**config.mk**
```make
export PLATFORM = ihp-sg13g2
export DESIGN_NAME = spi_engine
export DESIGN_NICKNAME = d
export VERILOG_FILES = /design/src/rtl/spi_pkg.sv /design/src/rtl/spi_tick_gen.sv /design/src/rtl/spi_engine.sv
export SDC_FILE = /design/constraint.sdc
export NUM_CORES = 1
export LEC_CHECK = 0
export ABC_CLOCK_PERIOD_IN_PS = 1350
export BUFFER_PORTS_ARGS = -buffer_cell sg13g2_buf_2
export CORE_MARGIN = 20
export CORE_UTILIZATION = 30
export CTS_CLUSTER_DIAMETER = 40
export DETAILED_ROUTE_END_ITERATION = 10
export PLACE_DENSITY = 0.5
export SLEW_MARGIN = 20
export SYNTH_ARGS = -nofsm -noshare
export SYNTH_HDL_FRONTEND = slang
export SYNTH_SLANG_ARGS = --single-unit
```
**constraint.sdc**
```tcl
create_clock -name sys_clk -period 1.35 [get_ports sys_clk]
set_input_delay 0.0675 -clock sys_clk [delete_from_list [all_inputs] [get_ports sys_clk]]
set_output_delay 0.0675 -clock sys_clk [all_outputs]
set_load 0.01 [all_outputs]
```
**src/rtl/spi_pkg.sv**
```systemverilog
// Shared types for the SPI shift engine: FSM state encoding and the SPI mode pair.
package spi_pkg;

  typedef enum logic [1:0] {
    IDLE  = 2'd0,
    SHIFT = 2'd1,
    HOLD  = 2'd2
  } spi_state_t;

  typedef struct packed {
    logic cpol;
    logic cpha;
  } spi_mode_t;

endpackage

```
**src/rtl/spi_tick_gen.sv**
```systemverilog
// Loadable half-period counter: counts 0..div and pulses tick on the wrap while running.
module spi_tick_gen #(
  parameter int DIV_W = 8
) (
  input  logic             clk,
  input  logic             rst,
  input  logic             load,
  input  logic             run,
  input  logic [DIV_W-1:0] div,
  output logic             tick
);

  logic [DIV_W-1:0] cnt;
  logic [DIV_W-1:0] div_l;

  assign tick = run && (cnt == div_l);

  always_ff @(posedge clk) begin
    if (rst) begin
      cnt <= '0;
    end else if (load || tick || !run) begin
      cnt <= '0;
    end else begin
      cnt <= cnt + 1'b1;
    end
  end

  // Divider is pure data; it is only meaningful once a transfer has been loaded.
  always_ff @(posedge clk) begin
    if (load) begin
      div_l <= div;
    end
  end

endmodule

```
**src/rtl/spi_engine.sv**
```systemverilog
// SPI master shift engine: one DATA_W-bit MSB-first transfer per accepted start,
// runtime divider, all four SPI modes, multiple active-low chip selects with hold.
module spi_engine
  import spi_pkg::*;
#(
  parameter int DATA_W   = 8,
  parameter int NUM_CS   = 1,
  parameter int DIV_W    = 8,
  parameter int CS_IDX_W = (NUM_CS > 1) ? $clog2(NUM_CS) : 1
) (
  input  logic                sys_clk,
  input  logic                rst,
  input  logic                start,
  input  logic [DATA_W-1:0]   tx_data,
  input  logic [CS_IDX_W-1:0] cs_sel,
  input  logic                cs_hold,
  input  logic                cs_release,
  input  logic                cpol,
  input  logic                cpha,
  input  logic [DIV_W-1:0]    div,
  output logic                busy,
  output logic                done,
  output logic [DATA_W-1:0]   rx_data,
  output logic                spi_clk,
  output logic                MOSI,
  input  logic                MISO,
  output logic [NUM_CS-1:0]   CS
);

  localparam int EW = $clog2(2 * DATA_W + 1);
  localparam logic [EW-1:0] LAST_EDGE  = EW'(2 * DATA_W);
  localparam logic [EW-1:0] FIRST_EDGE = EW'(1);

  spi_state_t        state;
  spi_mode_t         mode;
  logic              hold_l;
  logic              cs_held;
  logic [EW-1:0]     edge_cnt;
  logic [DATA_W-2:0] tx_sr;
  logic [DATA_W-1:0] rx_sr;
  logic              tick;

  logic          accept;
  logic          shift_tick;
  logic [EW-1:0] edge_nxt;
  logic          leading;
  logic          sample;
  logic          advance;

  function automatic logic [NUM_CS-1:0] cs_mask(input logic [CS_IDX_W-1:0] sel);
    logic [NUM_CS-1:0] m;
    m = '1;
    for (int i = 0; i < NUM_CS; i++) begin
      if (int'(sel) == i) m[i] = 1'b0;
    end
    return m;
  endfunction

  assign accept     = (state == IDLE) && start;
  assign shift_tick = (state == SHIFT) && tick;
  assign edge_nxt   = edge_cnt + 1'b1;
  // Odd edges move SCLK away from its idle level.
  assign leading    = edge_nxt[0];
  assign sample     = leading ^ mode.cpha;
  assign advance    = mode.cpha ? (leading && (edge_nxt != FIRST_EDGE))
                                : (!leading && (edge_nxt != LAST_EDGE));

  spi_tick_gen #(
    .DIV_W(DIV_W)
  ) u_tick (
    .clk (sys_clk),
    .rst (rst),
    .load(accept),
    .run (state != IDLE),
    .div (div),
    .tick(tick)
  );

  always_ff @(posedge sys_clk) begin
    if (rst) begin
      state    <= IDLE;
      busy     <= 1'b0;
      done     <= 1'b0;
      rx_data  <= '0;
      spi_clk  <= 1'b0;
      MOSI     <= 1'b1;
      CS       <= '1;
      cs_held  <= 1'b0;
      edge_cnt <= '0;
    end else begin
      done <= 1'b0;
      case (state)
        IDLE: begin
          spi_clk <= cpol;
          if (!cs_held) MOSI <= 1'b1;
          if (start) begin
            MOSI     <= tx_data[DATA_W-1];
            CS       <= cs_mask(cs_sel);
            cs_held  <= 1'b0;
            edge_cnt <= '0;
            busy     <= 1'b1;
            state    <= SHIFT;
          end else if (cs_release) begin
            cs_held <= 1'b0;
            CS      <= '1;
            MOSI    <= 1'b1;
          end
        end
        SHIFT: begin
          if (tick) begin
            spi_clk  <= ~spi_clk;
            edge_cnt <= edge_nxt;
            if (advance) MOSI <= tx_sr[DATA_W-2];
            if (edge_nxt == LAST_EDGE) state <= HOLD;
          end
        end
        HOLD: begin
          spi_clk <= mode.cpol;
          // CS stays low for one more half-period before the word is handed back.
          if (tick) begin
            done    <= 1'b1;
            busy    <= 1'b0;
            rx_data <= rx_sr;
            cs_held <= hold_l;
            state   <= IDLE;
            if (!hold_l) begin
              CS   <= '1;
              MOSI <= 1'b1;
            end
          end
        end
        default: state <= IDLE;
      endcase
    end
  end

  always_ff @(posedge sys_clk) begin
    if (accept) begin
      mode.cpol <= cpol;
      mode.cpha <= cpha;
      hold_l    <= cs_hold;
      tx_sr     <= tx_data[DATA_W-2:0];
    end else if (shift_tick && advance) begin
      tx_sr <= tx_sr << 1;
    end
    if (shift_tick && sample) begin
      rx_sr <= {rx_sr[DATA_W-2:0], MISO};
    end
  end

endmodule
```
**ihp-sg13g2_excerpts/config.mk**
```make
# From ihp-sg13g2/config.mk (excerpt)
# A value set with ?= is a default, which the design's own settings replace.
export DONT_USE_CELLS += \
sg13g2_lgcp_1 \
sg13g2_sighold \
sg13g2_slgcp_1 \
sg13g2_dfrbp_2
export MIN_ROUTING_LAYER    ?= Metal2
export MAX_ROUTING_LAYER    ?= Metal5
```
**ihp-sg13g2_excerpts/tech.lef**
```lef
# From ihp-sg13g2/lef/sg13g2_tech.lef (excerpt)
LAYER Metal2
  TYPE ROUTING ;
  DIRECTION VERTICAL ;
  PITCH 0.48 ;
  WIDTH 0.20 ;
END Metal2
LAYER Metal3
  TYPE ROUTING ;
  DIRECTION HORIZONTAL ;
  PITCH 0.42 ;
  WIDTH 0.20 ;
END Metal3
LAYER Metal4
  TYPE ROUTING ;
  DIRECTION VERTICAL ;
  PITCH 0.48 ;
  WIDTH 0.20 ;
END Metal4
LAYER Metal5
  TYPE ROUTING ;
  DIRECTION HORIZONTAL ;
  PITCH 0.42 ;
  WIDTH 0.20 ;
END Metal5
# From ihp-sg13g2/lef/sg13g2_stdcell.lef (excerpt)
SITE CoreSite
  CLASS CORE ;
  SIZE 0.48 BY 3.78 ;
END CoreSite
```
**ihp-sg13g2_excerpts/setRC.tcl**
```tcl
# From ihp-sg13g2/setRC.tcl (excerpt)
# Resistance in kohm and capacitance in pF, per um of wire. Final timing uses extracted values instead.
set_layer_rc -layer Metal2 -resistance 2.53519E-03 -capacitance 1.69121E-04
set_layer_rc -layer Metal3 -resistance 1.54329E-03 -capacitance 1.82832E-04
set_layer_rc -layer Metal4 -resistance 6.31424E-04 -capacitance 1.66454E-04
set_layer_rc -layer Metal5 -resistance 6.84051E-04 -capacitance 8.57431E-05
set_wire_rc -signal -resistance 2.07259E-03 -capacitance 1.73072E-04
set_wire_rc -clock -resistance 2.48603E-03 -capacitance 1.44812E-04
```
**ihp-sg13g2_excerpts/cells.lib**
```liberty
/* An excerpt, not the whole library; the values are those that the flow read. Cells: for some kinds
   of gate, the type with the most total area after synthesis. Some cells of the worst setup path
   after synthesis are included. Some of that path's arcs have their delay table, with only the
   index points near the path's slews and loads. Where several tables fit an arc's edges, the
   slowest sets its delay; tables that set no delay on this path are left out. Other cells,
   attributes and tables are omitted. */
/* ihp-sg13g2/lib/sg13g2_stdcell_typ_1p20V_25C.lib */
library (sg13g2_stdcell_typ_1p20V_25C) {
  delay_model : table_lookup;
  capacitive_load_unit (1,pf);
  leakage_power_unit : "1pW";
  time_unit : "1ns";
  voltage_unit : "1V";
  nom_temperature : 25;
  nom_voltage : 1.2;
  operating_conditions (sg13g2_stdcell_typ_1p20V_25C) {
    process : 1;
    temperature : 25;
    voltage : 1.2;
  }
  lu_table_template (TIMING_DELAY_7x7ds1) {
    variable_1 : input_net_transition;
    variable_2 : total_output_net_capacitance;
  }
  cell (sg13g2_a21oi_1) {
    area : 9.072;
    cell_leakage_power : 114.477;
    pin (Y) {
      direction : "output";
      function : "!((A1*A2)+B1)";
    }
    pin (A1) {
      direction : "input";
      capacitance : 0.00301392;
    }
    pin (A2) {
      direction : "input";
      capacitance : 0.00304949;
    }
    pin (B1) {
      direction : "input";
      capacitance : 0.00287829;
    }
  }
  cell (sg13g2_dfrbpq_1) {
    area : 48.9888;
    cell_leakage_power : 510.516;
    pin (Q) {
      direction : "output";
      function : "IQ";
      timing () {
        related_pin : "CLK";
        timing_sense : non_unate;
        timing_type : rising_edge;
        cell_rise (TIMING_DELAY_7x7ds1) {
          index_1 ("0.0186, 0.0966, 0.174");
          index_2 ("0.001, 0.0234");
          values ( \
            "0.156312, 0.221556", \
            "0.193883, 0.259702", \
            "0.219552, 0.28525" \
          );
        }
      }
    }
    pin (CLK) {
      direction : "input";
      capacitance : 0.00276968;
    }
    pin (D) {
      direction : "input";
      capacitance : 0.00141962;
    }
    pin (RESET_B) {
      direction : "input";
      capacitance : 0.00508666;
    }
    ff (IQ,IQN) {
      clear : "RESET_B'";
      clocked_on : "CLK";
      next_state : "D";
    }
  }
  cell (sg13g2_mux2_1) {
    area : 18.144;
    cell_leakage_power : 246.339;
    pin (X) {
      direction : "output";
      function : "(!S*A0)+(S*A1)";
      timing () {
        related_pin : "A1";
        timing_sense : positive_unate;
        timing_type : combinational;
        cell_fall (TIMING_DELAY_7x7ds1) {
          index_1 ("0.0186, 0.0966, 0.174");
          index_2 ("0.001, 0.0234");
          values ( \
            "0.0969935, 0.171768", \
            "0.128675, 0.204437", \
            "0.152699, 0.230586" \
          );
        }
      }
    }
    pin (A0) {
      direction : "input";
      capacitance : 0.00278055;
    }
    pin (A1) {
      direction : "input";
      capacitance : 0.00288461;
    }
    pin (S) {
      direction : "input";
      capacitance : 0.00505031;
    }
  }
  cell (sg13g2_nand2_1) {
    area : 7.2576;
    cell_leakage_power : 81.2456;
    pin (Y) {
      direction : "output";
      function : "!(A*B)";
    }
    pin (A) {
      direction : "input";
      capacitance : 0.00288593;
    }
    pin (B) {
      direction : "input";
      capacitance : 0.00297812;
    }
  }
  cell (sg13g2_nand4_1) {
    area : 10.8864;
    pin (Y) {
      direction : "output";
      function : "!(A*B*C*D)";
      timing () {
        related_pin : "D";
        timing_sense : negative_unate;
        timing_type : combinational;
        cell_fall (TIMING_DELAY_7x7ds1) {
          index_1 ("0.0186, 0.0966, 0.174");
          index_2 ("0.001, 0.0234, 0.039");
          values ( \
            "0.0829563, 0.26089, 0.383439", \
            "0.108794, 0.289985, 0.412895", \
            "0.1265, 0.313436, 0.436884" \
          );
        }
      }
    }
    pin (A) {
      direction : "input";
      capacitance : 0.00287103;
    }
    pin (B) {
      direction : "input";
      capacitance : 0.00301034;
    }
    pin (C) {
      direction : "input";
      capacitance : 0.00302907;
    }
    pin (D) {
      direction : "input";
      capacitance : 0.00299934;
    }
  }
  cell (sg13g2_xnor2_1) {
    area : 14.5152;
    cell_leakage_power : 194.767;
    pin (Y) {
      direction : "output";
      function : "!(A^B)";
      timing () {
        related_pin : "A";
        timing_sense : positive_unate;
        timing_type : combinational;
        when : "B";
        cell_rise (TIMING_DELAY_7x7ds1) {
          index_1 ("0.0186, 0.0966");
          index_2 ("0.001, 0.0234, 0.039");
          values ( \
            "0.0729248, 0.140903, 0.184162", \
            "0.10391, 0.172873, 0.216345" \
          );
        }
      }
    }
    pin (A) {
      direction : "input";
      capacitance : 0.00562179;
    }
    pin (B) {
      direction : "input";
      capacitance : 0.00508831;
    }
  }
}
```
# Cells and area after synthesis, for the excerpt's cell types
[synth_cell_usage]
columns = ["cell", "count", "total_area_um2"]
rows = [
  ["dfrbpq_1", 55, 2694.4],
  ["mux2_1", 31, 562.5],
  ["xnor2_1", 13, 188.7],
  ["a21oi_1", 20, 181.4],
  ["nand2_1", 21, 152.4],
  ["nand4_1", 4, 43.5],
  ["other types (23)", 100, 948.9],
  ["all cells", 244, 4771.8],
]

# Worst setup path after synthesis, arc by arc
# Ideal clock, no wire load.
[synth_launch]
kind = "register -> register"
launch_clock_arrival_ns = 0.0000
[synth_path_arcs]
columns = ["cell", "arc", "edge_in_out", "in_slew_ns", "fanout", "load_cap_pF", "arc_delay_ns"]
rows = [
  ["dfrbpq_1", "CLK to Q", "rise to rise", 0.0000, 4, 0.0177, 0.1959],
  ["xnor2_1", "A to Y", "rise to rise", 0.0812, 1, 0.0031, 0.1043],
  ["nand4_1", "D to Y", "rise to fall", 0.0614, 2, 0.0058, 0.1355],
  ["buf_4", "A to X", "fall to fall", 0.1054, 10, 0.0323, 0.1248],
  ["nor4_2", "B to Y", "fall to rise", 0.0416, 9, 0.0373, 0.3322],
  ["mux2_1", "S to X", "rise to fall", 0.3678, 1, 0.0028, 0.2347],
  ["mux2_1", "A1 to X", "fall to fall", 0.0354, 1, 0.0014, 0.1053],
]
[synth_path_end]
t_arrival_ns = 1.2326
required_ns = 1.2282
path_slack_ns = -0.0043

==> flow_summary.ini <==
[run_status]
status = finished, final reports clean

[setup_path]
critPathKind = flop to flop
path_cells = xnor2_1 > nand4_1 > buf_4 > or2_2 > or3_1 > buf_8 > mux2_1
cpPeakStageDelay_ps = 220
worstPathArrival_ps = 1380
startpoint_type = flop
cp_slowest_cell = dfrbpq_1
end_kind = flop
cp_max_fo = 8
crit_required_ps = 1460

[clock_network]
tritoncts = built
cts_root_buf = buf_4
insertion_delay_ps = 230
clkTransAtPathRegs_ps = 50
htree_levels = 3
cts_buffer_depth = 2
cts_made_buffers = 9
numClockSinks = 55

[synth]
synth_area_leader_cell = dfrbpq_1
syn_avg_cell_area_sq_um = 19.6
yosysTopAreaCellShare = 0.565
synth_cell_type_count = 29
synth_area_leaders = dfrbpq_1 (56%), mux2_1 (12%), xnor2_1 (4.0%), a21oi_1 (3.8%), nand2_1 (3.2%)
syn_area_sq_um = 4770
ys_ff_latch = 55
syn_inst = 244
yosys_warnings = 1
seq_area_frac_synth = 0.565

[timing]
hold_viol_final = 0
rsz0062_at_grt = yes
worst_slew_pin_slew_ps = 225
max_clock_freq_mhz = 791
fin_worst_skew_ps = 4.40
setup_viol = 0
post-route-min-period_ps = 1260
drv_slew = 0
drv_fanout = 0
finalCritPeriodShare = 0.936
relSlewSlack = 0.910

[floorplan]
ioPinCount = 38
fp.dieH_microns = 166
nWellTaps = 0
dieWidth_microns = 166
rows = 32
die_area_sq_um = 27600
start_util = 0.314
core-area_sq_um = 15200

[min_path]
hold_class = input pin to flop

[layout]
layout-drive-gt1-share = 0.177
fin_nets = 404
utilization = 0.398
nFillCells = 968
areaGrowthSynthToFinish_pct = 26.8
n_antenna_cell = 0

[global_route]
grt_overflow = 0
grt_pass1_vias = 2066
grt_pass1_wl_microns = 13000
grt_max_degree = 9
track_usage = 0.0413
grt_antenna_before_repair = 0

[detailed_routing]
drt_pass1_iterations = 4
drc_errors = 0
viasPerCell = 5.06
wl_metal3_microns = 3520
metal4_length_microns = 21
initialDrtViolationCount = 78
postRouteWirelength_microns = 8080
postRouteAntennaNets = 0
num_vias = 1911
wl_per_cell_microns = 21.4
wl_metal2_microns = 4530

[pwr]
ir_worst_vdd_uv = 3870
finalPower_uw = 3180
leakage_uw = 0.596
power_density_nw_per_um2 = 526

[run]
drv_cap = 0

[place]
place_congestion = 0.481
dpl.hpwl_microns = 6240
portBuffers = 37
repair_timing:
| action | CTS | global route |
|---|---|---|
| cloned | 0 | 0 |
| pin swaps | 0 | 3 |
| setup buffers | 0 | 5 |
| endpoints found under the hold margin | 1 | 10 |
| resized for setup | 1 | 9 |
| setup endpoints to repair | 7 | 24 |
| hold buffers | 1 | 10 |
synth_stat cells:
cell type / number
a21o_1: 1
a21oi_1: 20
a221oi_1: 1
a22oi_1: 2
and2_1: 3
buf_1: 7
buf_2: 2
buf_4: 2
dfrbpq_1: 55
inv_1: 6
mux2_1: 31
nand2_1: 21
nand2b_1: 15
nand3_1: 5
nand3b_1: 5
nand4_1: 4
nor2_1: 16
nor2b_1: 4
nor3_1: 4
nor4_1: 6
nor4_2: 1
o21ai_1: 9
or2_1: 1
or2_2: 1
or3_1: 2
or4_1: 1
tiehi: 1
xnor2_1: 13
xor2_1: 5
kinds of logic (layout without fill, tap and decap cells):
| kind of cell | Yosys count | after routing | synth area share |
|---|---|---|---|
| compound gates | 33 | 33 | 0.0654 |
| xor+xnor | 18 | 18 | 0.0548 |
| buf+inv | 17 | 97 | 0.0274 |
| flops | 55 | 55 | 0.565 |
| mux | 31 | 31 | 0.118 |
| other cells | 1 | 55 | 0.00152 |
| simple gates | 89 | 89 | 0.168 |
through the flow:
| stage | instance area, sq um | hold WS [ps] | setup WS [ps] | TNS, ps | std cells |
|---|---|---|---|---|---|
| floorplan | 5160 | 166 | 1.12 | 0 | 298 |
| detailed placement | 5670 | 238 | 11.6 | 0 | 352 |
| global route | 6050 | 1.48 | -5.64 | -5.64 | 378 |
| CTS | 5820 | 3.15 | 19.0 | 0 | 363 |
| global placement | 5670 | 238 | 1.49 | 0 | 352 |
| finish | 6050 | 11.9 | 85.8 | 0 | 378 |
report_power, final:
part | internal (uW) | switching [uW]
combinational | 148 | 112
sequential | 2300 | 38.5
clock | 249 | 341
total | 2690 | 491
cells in the final DEF, fill, tap and decap left out, drive strengths merged, types with 4 or more instances in the layout:
| cell type | Yosys | layout |
|---|---|---|
| nor2 | 16 | 16 |
| nor4 | 7 | 7 |
| o21ai | 9 | 9 |
| mux2 | 31 | 31 |
| nand2 | 21 | 21 |
| xor2 | 5 | 5 |
| nand4 | 4 | 4 |
| nand2b | 15 | 15 |
| inv | 6 | 7 |
| nor2b | 4 | 4 |
| nand3 | 5 | 5 |
| a21oi | 20 | 20 |
| dlygate4sd3 | 0 | 11 |
| xnor2 | 13 | 13 |
| nor3 | 4 | 4 |
| nand3b | 5 | 5 |
| buf | 11 | 79 |
| dfrbpq | 55 | 55 |
| tiehi | 1 | 55 |
sequential cells by signal, indices dropped and copies added, names as in the netlist, 2 cells and up:
signal        flops
rx_sr             8
rx_data           8
u_tick.cnt        8
state             2
u_tick.div_l      8
tx_sr             7
mode              2
edge_cnt          5
layer usage:
metal / vias to the layer above / share of wire / track usage
Metal5: - / 0 / 0
Metal4: 0 / 0.0026 / 0
Metal3: 6 / 0.44 / 0.0666
Metal2: 807 / 0.56 / 0.103
Metal1: 1098 / - / -
worst max-delay path: cells and delay by family, from the launching register on:
kind / cells / cell delay (ps)
muxes: 1 / 130
DFF: 1 / 220
and+or+nand+nor: 3 / 470
buffers and inverters: 2 / 230
xor gates and xnor gates: 1 / 100
cell type report:
cell class                 count  area [sq um]  area share
sequential                    55          2710       0.447
clock inverter                 1          5.44    0.000900
tie                           55           399      0.0660
multi-input combinational    171          1950       0.322
inverter                       6          32.7     0.00540
clock buffer                   9           131      0.0216
timing repair buffer          81           826       0.136
path summary, 6_finish.rpt:
| kind | from | end | slack [ps] | depth (start not counted) |
|---|---|---|---|---|
| setup / recovery | u_tick.cnt[2] | rx_sr[4] | 90 | 7 |
| hold / removal | rst | cs_held | 10 | 2 |
| setup reg to reg | u_tick.cnt[2] | rx_sr[4] | 90 | 7 |
| hold reg to reg | tx_sr[0] | tx_sr[0] | 300 | 2 |
(Power assumes the default switching activity.)
